## config.mk

```make
export PLATFORM = ihp-sg13g2
export DESIGN_NAME = serial_paralelo_flat
export DESIGN_NICKNAME = d
export VERILOG_FILES = /design/src/rtl/serial_paralelo_if.sv /design/src/rtl/serial_paralelo.sv /design/src/flat_wrapper.sv
export SDC_FILE = /design/constraint.sdc
export NUM_CORES = 1
export LEC_CHECK = 0
export BUFFER_PORTS_ARGS = -buffer_cell sg13g2_buf_2
export CORE_MARGIN = 17
export CORE_UTILIZATION = 40
export DETAILED_ROUTE_END_ITERATION = 10
export HOLD_SLACK_MARGIN = 0.06
export SYNTH_ARGS = -nofsm -noshare
export SYNTH_HDL_FRONTEND = slang
export SYNTH_SLANG_ARGS = --single-unit
```

## constraint.sdc

```tcl
create_clock -name clk_32f -period 1.05 [get_ports clk_32f]
set_input_delay 0.105 -clock clk_32f [delete_from_list [all_inputs] [get_ports clk_32f]]
set_output_delay 0.105 -clock clk_32f [all_outputs]
set_load 0.02 [all_outputs]
```

## src/rtl/serial_paralelo_if.sv

```systemverilog
// Serial-to-parallel receive bus: one serial bit in, aligned symbols plus status out.
interface serial_paralelo_if;
    logic       data_in;
    logic [7:0] data_out;
    logic       valid_out;
    logic       active;
    logic       sym_strobe;

    modport master (
        output data_in,
        input  data_out,
        input  valid_out,
        input  active,
        input  sym_strobe
    );

    modport slave (
        input  data_in,
        output data_out,
        output valid_out,
        output active,
        output sym_strobe
    );
endinterface

```

## src/rtl/serial_paralelo.sv

```systemverilog
// Receive deserializer: bit-granular hunt for COM, confirm with COM_COUNT aligned COMs,
// then emit one registered symbol every 8 bit clocks. Lock is held until reset.
module serial_paralelo #(
    parameter logic [7:0] COM_SYM   = 8'hBC,
    parameter int         COM_COUNT = 4
) (
    input  logic             clk_32f,
    input  logic             reset,
    serial_paralelo_if.slave bus
);
    localparam logic [3:0] COM_COUNT_W = 4'(COM_COUNT);

    typedef enum logic [1:0] {
        SEARCH = 2'd0,
        ALIGN  = 2'd1,
        ACTIVE = 2'd2
    } state_t;

    state_t     state_r,      state_nxt_s;
    logic [7:0] sr_r;
    logic [2:0] bc_r,         bc_nxt_s;
    logic [3:0] com_cnt_r,    com_cnt_nxt_s;
    logic [7:0] data_out_r,   data_out_nxt_s;
    logic       valid_out_r,  valid_out_nxt_s;
    logic       active_r,     active_nxt_s;
    logic       sym_strobe_r, sym_strobe_nxt_s;
    logic [7:0] nxt_s;
    logic       boundary_s;
    logic       is_com_s;

    assign nxt_s      = {sr_r[6:0], bus.data_in};
    assign boundary_s = (bc_r == 3'd7);
    assign is_com_s   = (nxt_s == COM_SYM);

    // Next-state and output decode for the alignment FSM
    always_comb begin
        state_nxt_s      = state_r;
        bc_nxt_s         = bc_r + 3'd1;
        com_cnt_nxt_s    = com_cnt_r;
        data_out_nxt_s   = data_out_r;
        valid_out_nxt_s  = valid_out_r;
        active_nxt_s     = active_r;
        sym_strobe_nxt_s = 1'b0;

        case (state_r)
            SEARCH: begin
                if (is_com_s) begin
                    bc_nxt_s      = 3'd0;
                    com_cnt_nxt_s = 4'd1;
                    state_nxt_s   = ALIGN;
                end else begin
                    com_cnt_nxt_s = 4'd0;
                end
            end
            ALIGN: begin
                if (boundary_s) begin
                    if (is_com_s) begin
                        // Saturate rather than wrap so a long idle run can never look short
                        com_cnt_nxt_s = (com_cnt_r == COM_COUNT_W) ? com_cnt_r : com_cnt_r + 4'd1;
                        if ((com_cnt_r + 4'd1) == COM_COUNT_W) begin
                            state_nxt_s  = ACTIVE;
                            active_nxt_s = 1'b1;
                        end else begin
                            state_nxt_s  = ALIGN;
                        end
                    end else begin
                        state_nxt_s   = SEARCH;
                        com_cnt_nxt_s = 4'd0;
                    end
                end else begin
                    state_nxt_s = ALIGN;
                end
            end
            ACTIVE: begin
                if (boundary_s) begin
                    data_out_nxt_s   = nxt_s;
                    valid_out_nxt_s  = !is_com_s;
                    sym_strobe_nxt_s = 1'b1;
                end else begin
                    sym_strobe_nxt_s = 1'b0;
                end
            end
            default: begin
                state_nxt_s   = SEARCH;
                com_cnt_nxt_s = 4'd0;
                active_nxt_s  = 1'b0;
            end
        endcase
    end

    // State, shift register, counters and registered outputs
    always_ff @(posedge clk_32f or negedge reset) begin
        if (!reset) begin
            state_r      <= SEARCH;
            sr_r         <= 8'h00;
            bc_r         <= 3'd0;
            com_cnt_r    <= 4'd0;
            data_out_r   <= 8'h00;
            valid_out_r  <= 1'b0;
            active_r     <= 1'b0;
            sym_strobe_r <= 1'b0;
        end else begin
            state_r      <= state_nxt_s;
            sr_r         <= nxt_s;
            bc_r         <= bc_nxt_s;
            com_cnt_r    <= com_cnt_nxt_s;
            data_out_r   <= data_out_nxt_s;
            valid_out_r  <= valid_out_nxt_s;
            active_r     <= active_nxt_s;
            sym_strobe_r <= sym_strobe_nxt_s;
        end
    end

    assign bus.data_out   = data_out_r;
    assign bus.valid_out  = valid_out_r;
    assign bus.active     = active_r;
    assign bus.sym_strobe = sym_strobe_r;
endmodule

```

## src/flat_wrapper.sv

```systemverilog
// flat-port wrapper written by rule: the top's interface ports become plain ports
module serial_paralelo_flat 
#(
    parameter logic [7:0] COM_SYM   = 8'hBC,
    parameter int         COM_COUNT = 4
)
  (clk_32f, reset, bus_data_in, bus_data_out, bus_valid_out, bus_active, bus_sym_strobe);
  serial_paralelo_if bus_i ();
  input  logic clk_32f;
  input  logic reset;
  input wire logic [$bits(bus_i.data_in)-1:0] bus_data_in;
  output wire logic [$bits(bus_i.data_out)-1:0] bus_data_out;
  output wire logic [$bits(bus_i.valid_out)-1:0] bus_valid_out;
  output wire logic [$bits(bus_i.active)-1:0] bus_active;
  output wire logic [$bits(bus_i.sym_strobe)-1:0] bus_sym_strobe;
  assign bus_i.data_in = bus_data_in;
  assign bus_data_out = bus_i.data_out;
  assign bus_valid_out = bus_i.valid_out;
  assign bus_active = bus_i.active;
  assign bus_sym_strobe = bus_i.sym_strobe;
  serial_paralelo #(.COM_SYM(COM_SYM), .COM_COUNT(COM_COUNT)) u_core (.clk_32f(clk_32f), .reset(reset), .bus(bus_i));
endmodule
```

==> impl_metrics.env, run 1 <==
export IMPL_synthToLayoutAreaGrowth_pct=16.1
export IMPL_fin_cells=127
export IMPL_core_area_mm2=0.00480
export IMPL_total_power_mw=1.97
export IMPL_critPathSlowestCell="and4_2"
export IMPL_ios=14
export IMPL_min_period_ns=0.984
export IMPL_end_kind="flip-flop"
export IMPL_synthTopCellsByArea="dfrbpq_1 65%, mux2_1 7.1%, nand4_1 4.8%, nor2_1 3.6%, nand2b_1 2.2%"
export IMPL_synth_nets=96
export IMPL_io_buffer_count=13
export IMPL_cts_buffers=5
export IMPL_nets=131
export IMPL_max_slew_worst_pin_slew_ns=0.232
export IMPL_slew_viol_final=0
export IMPL_die_x_um=105
export IMPL_synth_distinct_cells=24
export IMPL_placed_cells=114
export IMPL_fmax_mhz=1020
export IMPL_dr_max_layer_used="Metal4"
export IMPL_ys_seq_elements=27
export IMPL_critPathBufInv=1
export IMPL_leakage_nw=164
export IMPL_power_density_mw_per_mm2=834
export IMPL_hp_class="input pin to flip-flop"
export IMPL_syn_mean_instance_area_um2=21.9
export IMPL_worst_clock_skew_ns=0.00513
export IMPL_stdcell_area_mm2=0.00236
export IMPL_dp_slack_ns=0.0329
export IMPL_drive_above_1_share_pct=18.1
export IMPL_setup_viol=0
export IMPL_grt_pass1_wl_um=4900
export IMPL_clock_path_buffers=2
export IMPL_grt_overflow_total=0
export IMPL_drc=0
export IMPL_first_global_vias=781
export IMPL_drv_fanout=0
export IMPL_vdd_drop_max_v=0.00473
export IMPL_antenna_cells=0
export IMPL_dp_hpwl_um=2190
export IMPL_via_per_inst=6.25
export IMPL_finalHoldViolCount=0
export IMPL_grt_usage_pct=4.16
export IMPL_post_route_period_util_pct=93.7
export IMPL_die_area_mm2=0.0111
export IMPL_dpl_cell_area_mm2=0.00221
export IMPL_wl_metal3_um=1300
export IMPL_timing_slew_headroom_pct=90.7
export IMPL_initialDrtViolationCount=43
export IMPL_metal2_length_um=1660
export IMPL_die_h_um=105
export IMPL_synth_top_area_share_pct=65.0
export IMPL_arrival_ns=1.06
export IMPL_critPathKind="flip-flop to flip-flop"
export IMPL_slowest_delay_ns=0.23
export IMPL_metal4WireLength_um=57
export IMPL_fin_ws_ns=0.0662
export IMPL_crit_chain="and2_1 > and4_2 > buf_1 > nand4_1 > nand3_1"
export IMPL_drtAntennaViolNets=0
export IMPL_clkLatencyLatePin_ns=0.20
export IMPL_cp_start_kind="flip-flop"
export IMPL_taps=0
export IMPL_wl_um=3010
export IMPL_yosysTopAreaCell="dfrbpq_1"
export IMPL_ys_warn_count=1
export IMPL_wl_per_cell_um=23.7
export IMPL_globalplace_congestion=0.446
export IMPL_htreeDepth=2
export IMPL_clock_sinks=27
export IMPL_row_count=18
export IMPL_antenna_found_initial=0
export IMPL_cp_top_family="simple AND/OR/NAND/NOR gates"
export IMPL_synth_seq_area_share_pct=65.0
export IMPL_path_max_fanout=7
export IMPL_fillers=271
export IMPL_outcome="complete, no violations"
export IMPL_grt_start_max_net_pins=9
export IMPL_drv_cap=0
export IMPL_syn_cell_area_mm2=0.00203
export IMPL_synthesis_instances=93
export IMPL_cts_tree="done"
export IMPL_first_pass_iters=4
export IMPL_cts_root_buf="buf_4"
export IMPL_cp_required_ns=1.13
export IMPL_start_util_pct=42.4
export IMPL_fin_util_pct=49.2
export IMPL_vias=794
export IMPL_cts_clk_slew_worst_paths_ns=0.05
[area by class of cell]
| class | count | area, um^2 | share of cell area (%) |
|---|---|---|---|
| clock buffer | 5 | 72.6 | 3.07 |
| clock inverter | 1 | 5.44 | 0.230 |
| inverter | 3 | 16.3 | 0.691 |
| multi-input combinational | 60 | 655 | 27.7 |
| sequential | 27 | 1320 | 56.0 |
| timing repair buffer | 31 | 290 | 12.3 |
[cell usage in the layout, fill, tap and decap left out, types with 4 or more instances in the layout]
| cell type | Yosys | routed |
|---|---|---|
| dfrbpq_1 | 27 | 27 |
| nor2_1 | 10 | 10 |
| inv_1 | 3 | 4 |
| nand2_1 | 4 | 4 |
| nand4_1 | 9 | 9 |
| nand3_1 | 5 | 5 |
| buf_4 | 0 | 5 |
| nand2b_1 | 5 | 5 |
| buf_1 | 0 | 15 |
| buf_2 | 2 | 13 |
| mux2_1 | 8 | 8 |
[power by group]
| group | total [mW] | internal [mW] | switching (mW) |
|---|---|---|---|
| logic | 0.0991 | 0.0516 | 0.0475 |
| registers | 1.49 | 1.45 | 0.0354 |
| clock network | 0.386 | 0.179 | 0.207 |
| total | 1.97 | 1.68 | 0.290 |
[state kept, by name, summed over array words and instances, names as in the netlist]
| register | flops |
|---|---|
| u_core.bus.valid_out | 1 |
| u_core.bc_r | 3 |
| u_core.com_cnt_r | 4 |
| u_core.bus.data_out | 8 |
| u_core.bus.sym_strobe | 1 |
| u_core.bus.active | 1 |
| u_core.sr_r | 7 |
| u_core.state_r | 2 |
[final timing paths]
path,from,end,slack (ns),cells after the start
setup / recovery,u_core.sr_r[3]$_DFF_PN0_,u_core.com_cnt_r[2]$_DFFE_PN0P_,0.07,5
hold / removal,bus_data_in,u_core.bus.data_out[0]$_DFFE_PN0P_,0.11,2
setup reg to reg,u_core.sr_r[3]$_DFF_PN0_,u_core.com_cnt_r[2]$_DFFE_PN0P_,0.07,5
hold reg to reg,u_core.sr_r[1]$_DFF_PN0_,u_core.sr_r[2]$_DFF_PN0_,0.22,0
max in group asynchronous,reset,u_core.bus.data_out[6]$_DFFE_PN0P_,0.60,2
min in group asynchronous,reset,u_core.bc_r[0]$_DFF_PN0_,0.15,1
[metrics by stage]
stage,TNS (ns),hold slack [ns]
6_report,0,0.114
5_1_grt,-0.0394,0.101
4_1_cts,0,0.110
3_5_place_dp,0,0.209
3_3_place_gp,0,0.205
2_1_floorplan,0,0.137
[Yosys cell counts, drive strengths merged]
cell type	number
dfrbpq	27
nor2	10
nand4	9
mux2	8
nand2b	5
nand3	5
nand2	4
a21oi	3
buf	3
inv	3
nor2b	3
a21o	2
and2	2
nor3	2
a221oi	1
a22oi	1
and3	1
and4	1
nor4	1
xnor2	1
xor2	1
[repair_timing]
item / 4_1_cts / 5_1_grt
hold buffers: 1 / 0
gates resized for setup: 0 / 1
setup endpoints to repair: 0 / 9
endpoints found under the hold margin: 1 / 0
setup buffers: 0 / 6
[kinds of logic after synthesis]
kind of cell,count (synthesis),share of synthesized area [%]
simple gates,43,19.4
mux,8,7.14
xor+xnor,2,1.43
flops,27,65.0
buf+inv,6,2.85
compound gates,7,4.10
[routing by layer]
layer | global-route usage [%] | vias to the layer above
Metal5 | 0 | -
Metal4 | 0 | 0
Metal3 | 6.42 | 16
Metal2 | 10.8 | 356
Metal1 | - | 422
Note: power is estimated with default switching activity, not from simulation.
==> run 2, diff against run 1 <==
--- a/config.mk
+++ b/config.mk
@@ -5,11 +5,13 @@
 export SDC_FILE = /design/constraint.sdc
 export NUM_CORES = 1
 export LEC_CHECK = 0
+export ABC_AREA = 1
 export BUFFER_PORTS_ARGS = -buffer_cell sg13g2_buf_2
 export CORE_MARGIN = 17
 export CORE_UTILIZATION = 40
 export DETAILED_ROUTE_END_ITERATION = 10
 export HOLD_SLACK_MARGIN = 0.06
+export RECOVER_POWER = 25
 export SYNTH_ARGS = -nofsm -noshare
 export SYNTH_HDL_FRONTEND = slang
 export SYNTH_SLANG_ARGS = --single-unit
==> impl_metrics.env, run 2 <==
export IMPL_dp_slack_ns=0.0275
export IMPL_first_global_vias=882
export IMPL_drc=0
export IMPL_first_pass_iters=4
export IMPL_hold_path_depth=3
export IMPL_wl_per_cell_um=20.4
export IMPL_synthesis_instances=122
export IMPL_critPathBufInv=3
export IMPL_power_density_mw_per_mm2=808
export IMPL_synth_most_common_cell="dfrbpq_1"
export IMPL_row_count=18
export IMPL_worstReg2RegEnd="u_core.bus.data_out[4]$_DFFE_PN0P_"
export IMPL_ys_seq_elements=27
export IMPL_min_period_ns=0.981
export IMPL_dp_hpwl_um=2420
export IMPL_cts_tree="done"
export IMPL_layout_commonest_cell="dfrbpq_1"
export IMPL_timing_slew_headroom_pct=91.3
export IMPL_clockPowerShare_pct=19.8
export IMPL_hp_class="input pin to flip-flop"
export IMPL_drive_above_1_share_pct=13.6
export IMPL_ff2ff_setup_slack_ns=0.07
export IMPL_clock_sinks=27
export IMPL_p_int_mw=1.66
export IMPL_critPathKind="flip-flop to flip-flop"
export IMPL_end_kind="flip-flop"
export IMPL_synthTopCellsByArea="dfrbpq_1 62%, nand2_1 8.2%, nor2_1 7.5%, mux2_1 4.2%, inv_1 3.8%"
export IMPL_cp_top_family="flip-flops"
export IMPL_worstReg2RegStart="u_core.state_r[1]$_DFFE_PN0P_"
export IMPL_min_to="u_core.bus.data_out[0]$_DFFE_PN0P_"
export IMPL_total_power_mw=1.95
export IMPL_cp_required_ns=1.13
export IMPL_grt_pass1_wl_um=5160
export IMPL_cts_clk_slew_worst_paths_ns=0.05
export IMPL_vias=862
export IMPL_die_area_mm2=0.0115
export IMPL_max_slew_worst_pin_slew_ns=0.219
export IMPL_ios=14
export IMPL_synth_common_cells="27 x dfrbpq_1, 24 x nand2_1, 22 x nor2_1"
export IMPL_slew_viol_final=0
export IMPL_via_per_inst=5.60
export IMPL_combPwrFrac_pct=4.8
export IMPL_tns_ns=0
export IMPL_critPathSlowestCell="dfrbpq_1"
export IMPL_drtAntennaViolNets=0
export IMPL_cts_root_buf="buf_4"
export IMPL_synthToLayoutAreaGrowth_pct=13.3
export IMPL_drv_cap=0
export IMPL_finalHoldViolCount=0
export IMPL_clock_path_buffers=2
export IMPL_post_route_period_util_pct=93.5
export IMPL_grt_usage_pct=4.18
export IMPL_die_h_um=107
export IMPL_initialDrtViolationCount=29
export IMPL_syn_cell_area_mm2=0.00214
export IMPL_drv_fanout=0
export IMPL_nets=158
export IMPL_grt_start_max_net_pins=9
export IMPL_fmax_mhz=1020
export IMPL_grt_overflow_total=0
export IMPL_dr_max_layer_used="Metal4"
export IMPL_wl_um=3140
export IMPL_mostFrequentLayoutCells="27 x dfrbpq_1, 24 x nand2_1, 22 x nor2_1"
export IMPL_outcome="complete, no violations"
export IMPL_syn_mean_instance_area_um2=17.5
export IMPL_wl_metal3_um=1390
export IMPL_clkLatencyLatePin_ns=0.19
export IMPL_core_area_mm2=0.00493
export IMPL_slowest_delay_ns=0.25
export IMPL_vdd_drop_max_v=0.00339
export IMPL_globalplace_congestion=0.455
export IMPL_arrival_ns=1.06
export IMPL_synth_nets=125
export IMPL_taps=0
export IMPL_io_buffer_count=13
export IMPL_antenna_found_initial=0
export IMPL_metal4WireLength_um=22
export IMPL_hp_start="bus_data_in"
export IMPL_rr_worst_depth=6
export IMPL_metal2_length_um=1730
export IMPL_synth_top_area_share_pct=61.9
export IMPL_path_max_fanout=7
export IMPL_htreeDepth=2
export IMPL_fin_cells=154
export IMPL_ys_warn_count=1
export IMPL_crit_chain="inv_4 > nor2_1 > inv_1 > nor2_2 > buf_1 > mux2_1"
export IMPL_leakage_nw=164
export IMPL_largest_register_ffs=8
export IMPL_start_util_pct=43.3
export IMPL_worst_clock_skew_ns=0.00643
export IMPL_cts_buffers=5
export IMPL_synthFlopType="dfrbpq_1"
export IMPL_synth_seq_area_share_pct=61.9
export IMPL_placed_cells=142
export IMPL_rsz0062_at_grt="yes"
export IMPL_antenna_cells=0
export IMPL_swShare_pct=15.0
export IMPL_fin_ws_ns=0.0687
export IMPL_synth_distinct_cells=18
export IMPL_cp_start_kind="flip-flop"
export IMPL_setup_viol=0
export IMPL_power_switching_uw=292
export IMPL_yosysTopAreaCell="dfrbpq_1"
export IMPL_fin_util_pct=49.0
export IMPL_seqPwrFrac_pct=75.4
export IMPL_die_x_um=107
run 2: how the worst max path moves through the flow:
stage,startpoint,end,slack (ns),cells past startpoint
floorplan,u_core.state_r[1]$_DFFE_PN0P_,u_core.bus.valid_out$_DFFE_PN0P_,0.16,6
CTS,u_core.state_r[1]$_DFFE_PN0P_,u_core.bus.data_out[1]$_DFFE_PN0P_,0.002,7
global placement,u_core.state_r[1]$_DFFE_PN0P_,u_core.bus.data_out[0]$_DFFE_PN0P_,0.08,7
detailed placement,u_core.state_r[1]$_DFFE_PN0P_,u_core.bus.data_out[1]$_DFFE_PN0P_,0.03,7
finish,u_core.state_r[1]$_DFFE_PN0P_,u_core.bus.data_out[4]$_DFFE_PN0P_,0.07,6
global route,u_core.state_r[1]$_DFFE_PN0P_,u_core.bus.data_out[7]$_DFFE_PN0P_,-0.02,6
run 2: worst register-to-register path, delay by kind of cell, from the launching register on:
kind,cells,stage delay [ns]
AND/OR/NAND/NOR,2,0.22
multiplexers,1,0.16
buffers and inverters,3,0.24
flip-flops,1,0.25
run 2: power groups by stage:
stage | clock [mW] | sequential, mW | combinational [mW]
6_report | 0.388 | 1.47 | 0.0930
4_1_cts | 0.394 | 1.47 | 0.0933
2_1_floorplan | 0 | 1.49 | 0.0573
5_1_grt | 0.431 | 1.48 | 0.107
3_5_place_dp | 0 | 1.49 | 0.0899
3_3_place_gp | 0 | 1.49 | 0.0871
run 2: layout make-up:
class | count | area, um^2
multi-input combinational | 78 | 697
inverter | 16 | 92.5
clock buffer | 5 | 72.6
fill | 295 | 2510
clock inverter | 1 | 5.44
timing repair buffer | 27 | 229
sequential | 27 | 1320
run 2: metrics by stage:
stage	instance area [um^2]	hold WS, ns
6_report	2420	0.109
5_1_grt	2420	0.100
4_1_cts	2380	0.101
3_5_place_dp	2290	0.212
2_1_floorplan	2140	0.137
3_3_place_gp	2290	0.207
run 2: kinds of logic after synthesis:
| family | count (synthesis) | synth area share [%] |
|---|---|---|
| xor gates and xnor gates | 2 | 1.36 |
| muxes | 5 | 4.25 |
| AOI/OAI and AO/OA | 8 | 3.56 |
| DFF | 27 | 61.9 |
| and+or+nand+nor | 63 | 23.5 |
| buffers and inverters | 17 | 5.44 |
run 2: repair_timing:
action,in CTS,in global routing
setup buffers,0,5
gates resized for setup,0,1
endpoints found under the setup margin,0,6
hold buffers,1,0
hold endpoints to repair,1,0
run 2: per-layer routing:
| layer | global-route usage, % | vias up |
|---|---|---|
| Metal1 | - | 476 |
| Metal2 | 10.7 | 377 |
| Metal3 | 6.55 | 9 |
| Metal4 | 0 | 0 |
| Metal5 | 0 | - |
==> run 3, diff against run 2 <==
--- a/config.mk
+++ b/config.mk
@@ -7,10 +7,13 @@
 export LEC_CHECK = 0
 export ABC_AREA = 1
 export BUFFER_PORTS_ARGS = -buffer_cell sg13g2_buf_2
+export CELL_PAD_IN_SITES_DETAIL_PLACEMENT = 0
+export CELL_PAD_IN_SITES_GLOBAL_PLACEMENT = 1
 export CORE_MARGIN = 17
 export CORE_UTILIZATION = 40
 export DETAILED_ROUTE_END_ITERATION = 10
 export HOLD_SLACK_MARGIN = 0.06
+export PLACE_DENSITY_LB_ADDON = 0.1
 export RECOVER_POWER = 25
 export SYNTH_ARGS = -nofsm -noshare
 export SYNTH_HDL_FRONTEND = slang
==> impl_metrics.env, run 3 (synthesized netlist as in run 2, its figures left out) <==
export IMPL_outcome="complete, no violations"
export IMPL_cts_clk_slew_worst_paths_ns=0.05
export IMPL_nets=153
export IMPL_dpl_cell_area_mm2=0.00229
export IMPL_vias=826
export IMPL_cp_required_ns=1.12
export IMPL_cp_start_kind="flip-flop"
export IMPL_vdd_drop_max_v=0.00606
export IMPL_critPathBufInv=3
export IMPL_row_count=18
export IMPL_largest_register_ffs=8
export IMPL_drv_cap=0
export IMPL_end_kind="flip-flop"
export IMPL_wl_um=3050
export IMPL_cts_buffers=5
export IMPL_cpMostUsedCell="buf_2"
export IMPL_hp_class="input pin to flip-flop"
export IMPL_mostFrequentLayoutCells="26 x dfrbpq_1, 24 x nand2_1, 21 x nor2_1"
export IMPL_cts_tree="done"
export IMPL_ios=14
export IMPL_arrival_ns=1.01
export IMPL_cts_root_buf="buf_4"
export IMPL_htreeDepth=2
export IMPL_critPathSlowestCell="dfrbpq_1"
export IMPL_clock_path_buffers=2
export IMPL_first_global_vias=949
export IMPL_drv_fanout=0
export IMPL_drc=0
export IMPL_fmax_mhz=1060
export IMPL_start_util_pct=43.3
export IMPL_critPathKind="flip-flop to flip-flop"
export IMPL_dp_hpwl_um=2300
export IMPL_die_h_um=107
export IMPL_setup_viol=0
export IMPL_crit_chain="nand3_1 > buf_1 > nor2_2 > buf_2 > buf_2 > nor2_1 > a21oi_1"
export IMPL_clkLatencyLatePin_ns=0.19
export IMPL_rsz0062_at_grt="no"
export IMPL_worst_clock_skew_ns=0.00322
export IMPL_slowest_delay_ns=0.21
export IMPL_ff2ff_setup_slack_ns=0.11
export IMPL_grt_start_max_net_pins=9
export IMPL_clock_sinks=27
export IMPL_drive_above_1_share_pct=16.1
export IMPL_core_area_mm2=0.00493
export IMPL_grt_pass1_wl_um=5230
export IMPL_post_cts_setup_buffers=0
export IMPL_fillers=294
export IMPL_antenna_found_initial=0
export IMPL_drtAntennaViolNets=0
export IMPL_leakage_nw=168
export IMPL_globalplace_congestion=0.471
export IMPL_die_x_um=107
export IMPL_taps=0
export IMPL_initialDrtViolationCount=35
export IMPL_io_buffer_count=13
export IMPL_antenna_cells=0
export IMPL_path_max_fanout=6
export IMPL_finalHoldViolCount=0
export IMPL_min_period_ns=0.939
export IMPL_power_density_mw_per_mm2=814
export IMPL_cp_top_family="buffers and inverters"
export IMPL_layout_commonest_cell="dfrbpq_1"
export IMPL_slew_viol_final=0
export IMPL_grt_overflow_total=0
export IMPL_tns_ns=0
export IMPL_max_slew_worst_pin_slew_ns=0.231
export IMPL_wl_per_cell_um=20.5
export IMPL_grt_usage_pct=4.29
export IMPL_stdcell_area_mm2=0.00239
export IMPL_synthToLayoutAreaGrowth_pct=11.9
export IMPL_first_pass_iters=3
export IMPL_timing_slew_headroom_pct=90.8
export IMPL_die_area_mm2=0.0115
export IMPL_via_per_inst=5.54
export IMPL_post_route_period_util_pct=89.4
==> run 3: cell types whose count changed in the layout (fill, tap and decap cells not counted), sizes merged <==
cell	before	now
buf	31	26
==> run 3: per-layer routing <==
layer	vias up	track usage, %	wire length (um)
Metal5	-	0	0
Metal4	0	0.0857	22
Metal3	4	7.40	1470
Metal2	355	9.98	1560
Metal1	467	-	-
==> run 3: worst min-delay path: stages <==
cell and delay, ns:
buf_2 0.06, inv_1 0.04, a21oi_1 0.07
==> run 3: path summary, 6_finish.rpt <==
kind	from	to	depth (start not counted)
max in group asynchronous	reset	u_core.sr_r[5]$_DFF_PN0_	2
max reg2reg	u_core.bc_r[0]$_DFF_PN0_	u_core.bus.data_out[1]$_DFFE_PN0P_	7
min in group asynchronous	reset	u_core.state_r[1]$_DFFE_PN0P_	1
min reg2reg	u_core.sr_r[0]$_DFF_PN0_	u_core.sr_r[1]$_DFF_PN0_	0
min	bus_data_in	u_core.bus.data_out[0]$_DFFE_PN0P_	3
max	u_core.bc_r[0]$_DFF_PN0_	u_core.bus.data_out[1]$_DFFE_PN0P_	7
==> run 3: area by class of cell <==
cell class	count	area, um^2	area share (%)
Inverter	16	92.5	3.87
Clock inverter	1	5.44	0.228
Timing Repair Buffer	22	194	8.12
Sequential cell	27	1320	55.4
Multi-Input combinational cell	78	700	29.3
Clock buffer	5	72.6	3.04
==> run 3: where the power goes <==
group / internal [mW] / switching, mW
Clock: 0.179 / 0.203
Sequential: 1.45 / 0.0258
Combinational: 0.0338 / 0.0553
Total: 1.66 / 0.284
==> run 3: through the flow <==
stage	cells	power [mW]	hold WS [ns]	utilization (%)	worst slack, ns
floorplan	122	1.54	0.137	-	0.162
CTS	149	1.96	0.126	48.4	0.0599
finish	149	1.94	0.125	48.5	0.111
global placement	142	1.58	0.208	46.5	0.0917
global route	149	2.02	0.138	48.5	0.0145
detailed placement	142	1.58	0.211	46.5	0.0715
==> run 3: timing repair <==
| action | CTS | global route |
|---|---|---|
| hold buffers | 1 | 0 |
| endpoints found under the setup margin | 0 | 5 |
| resized for setup | 0 | 3 |
| endpoints found under the hold margin | 1 | 0 |
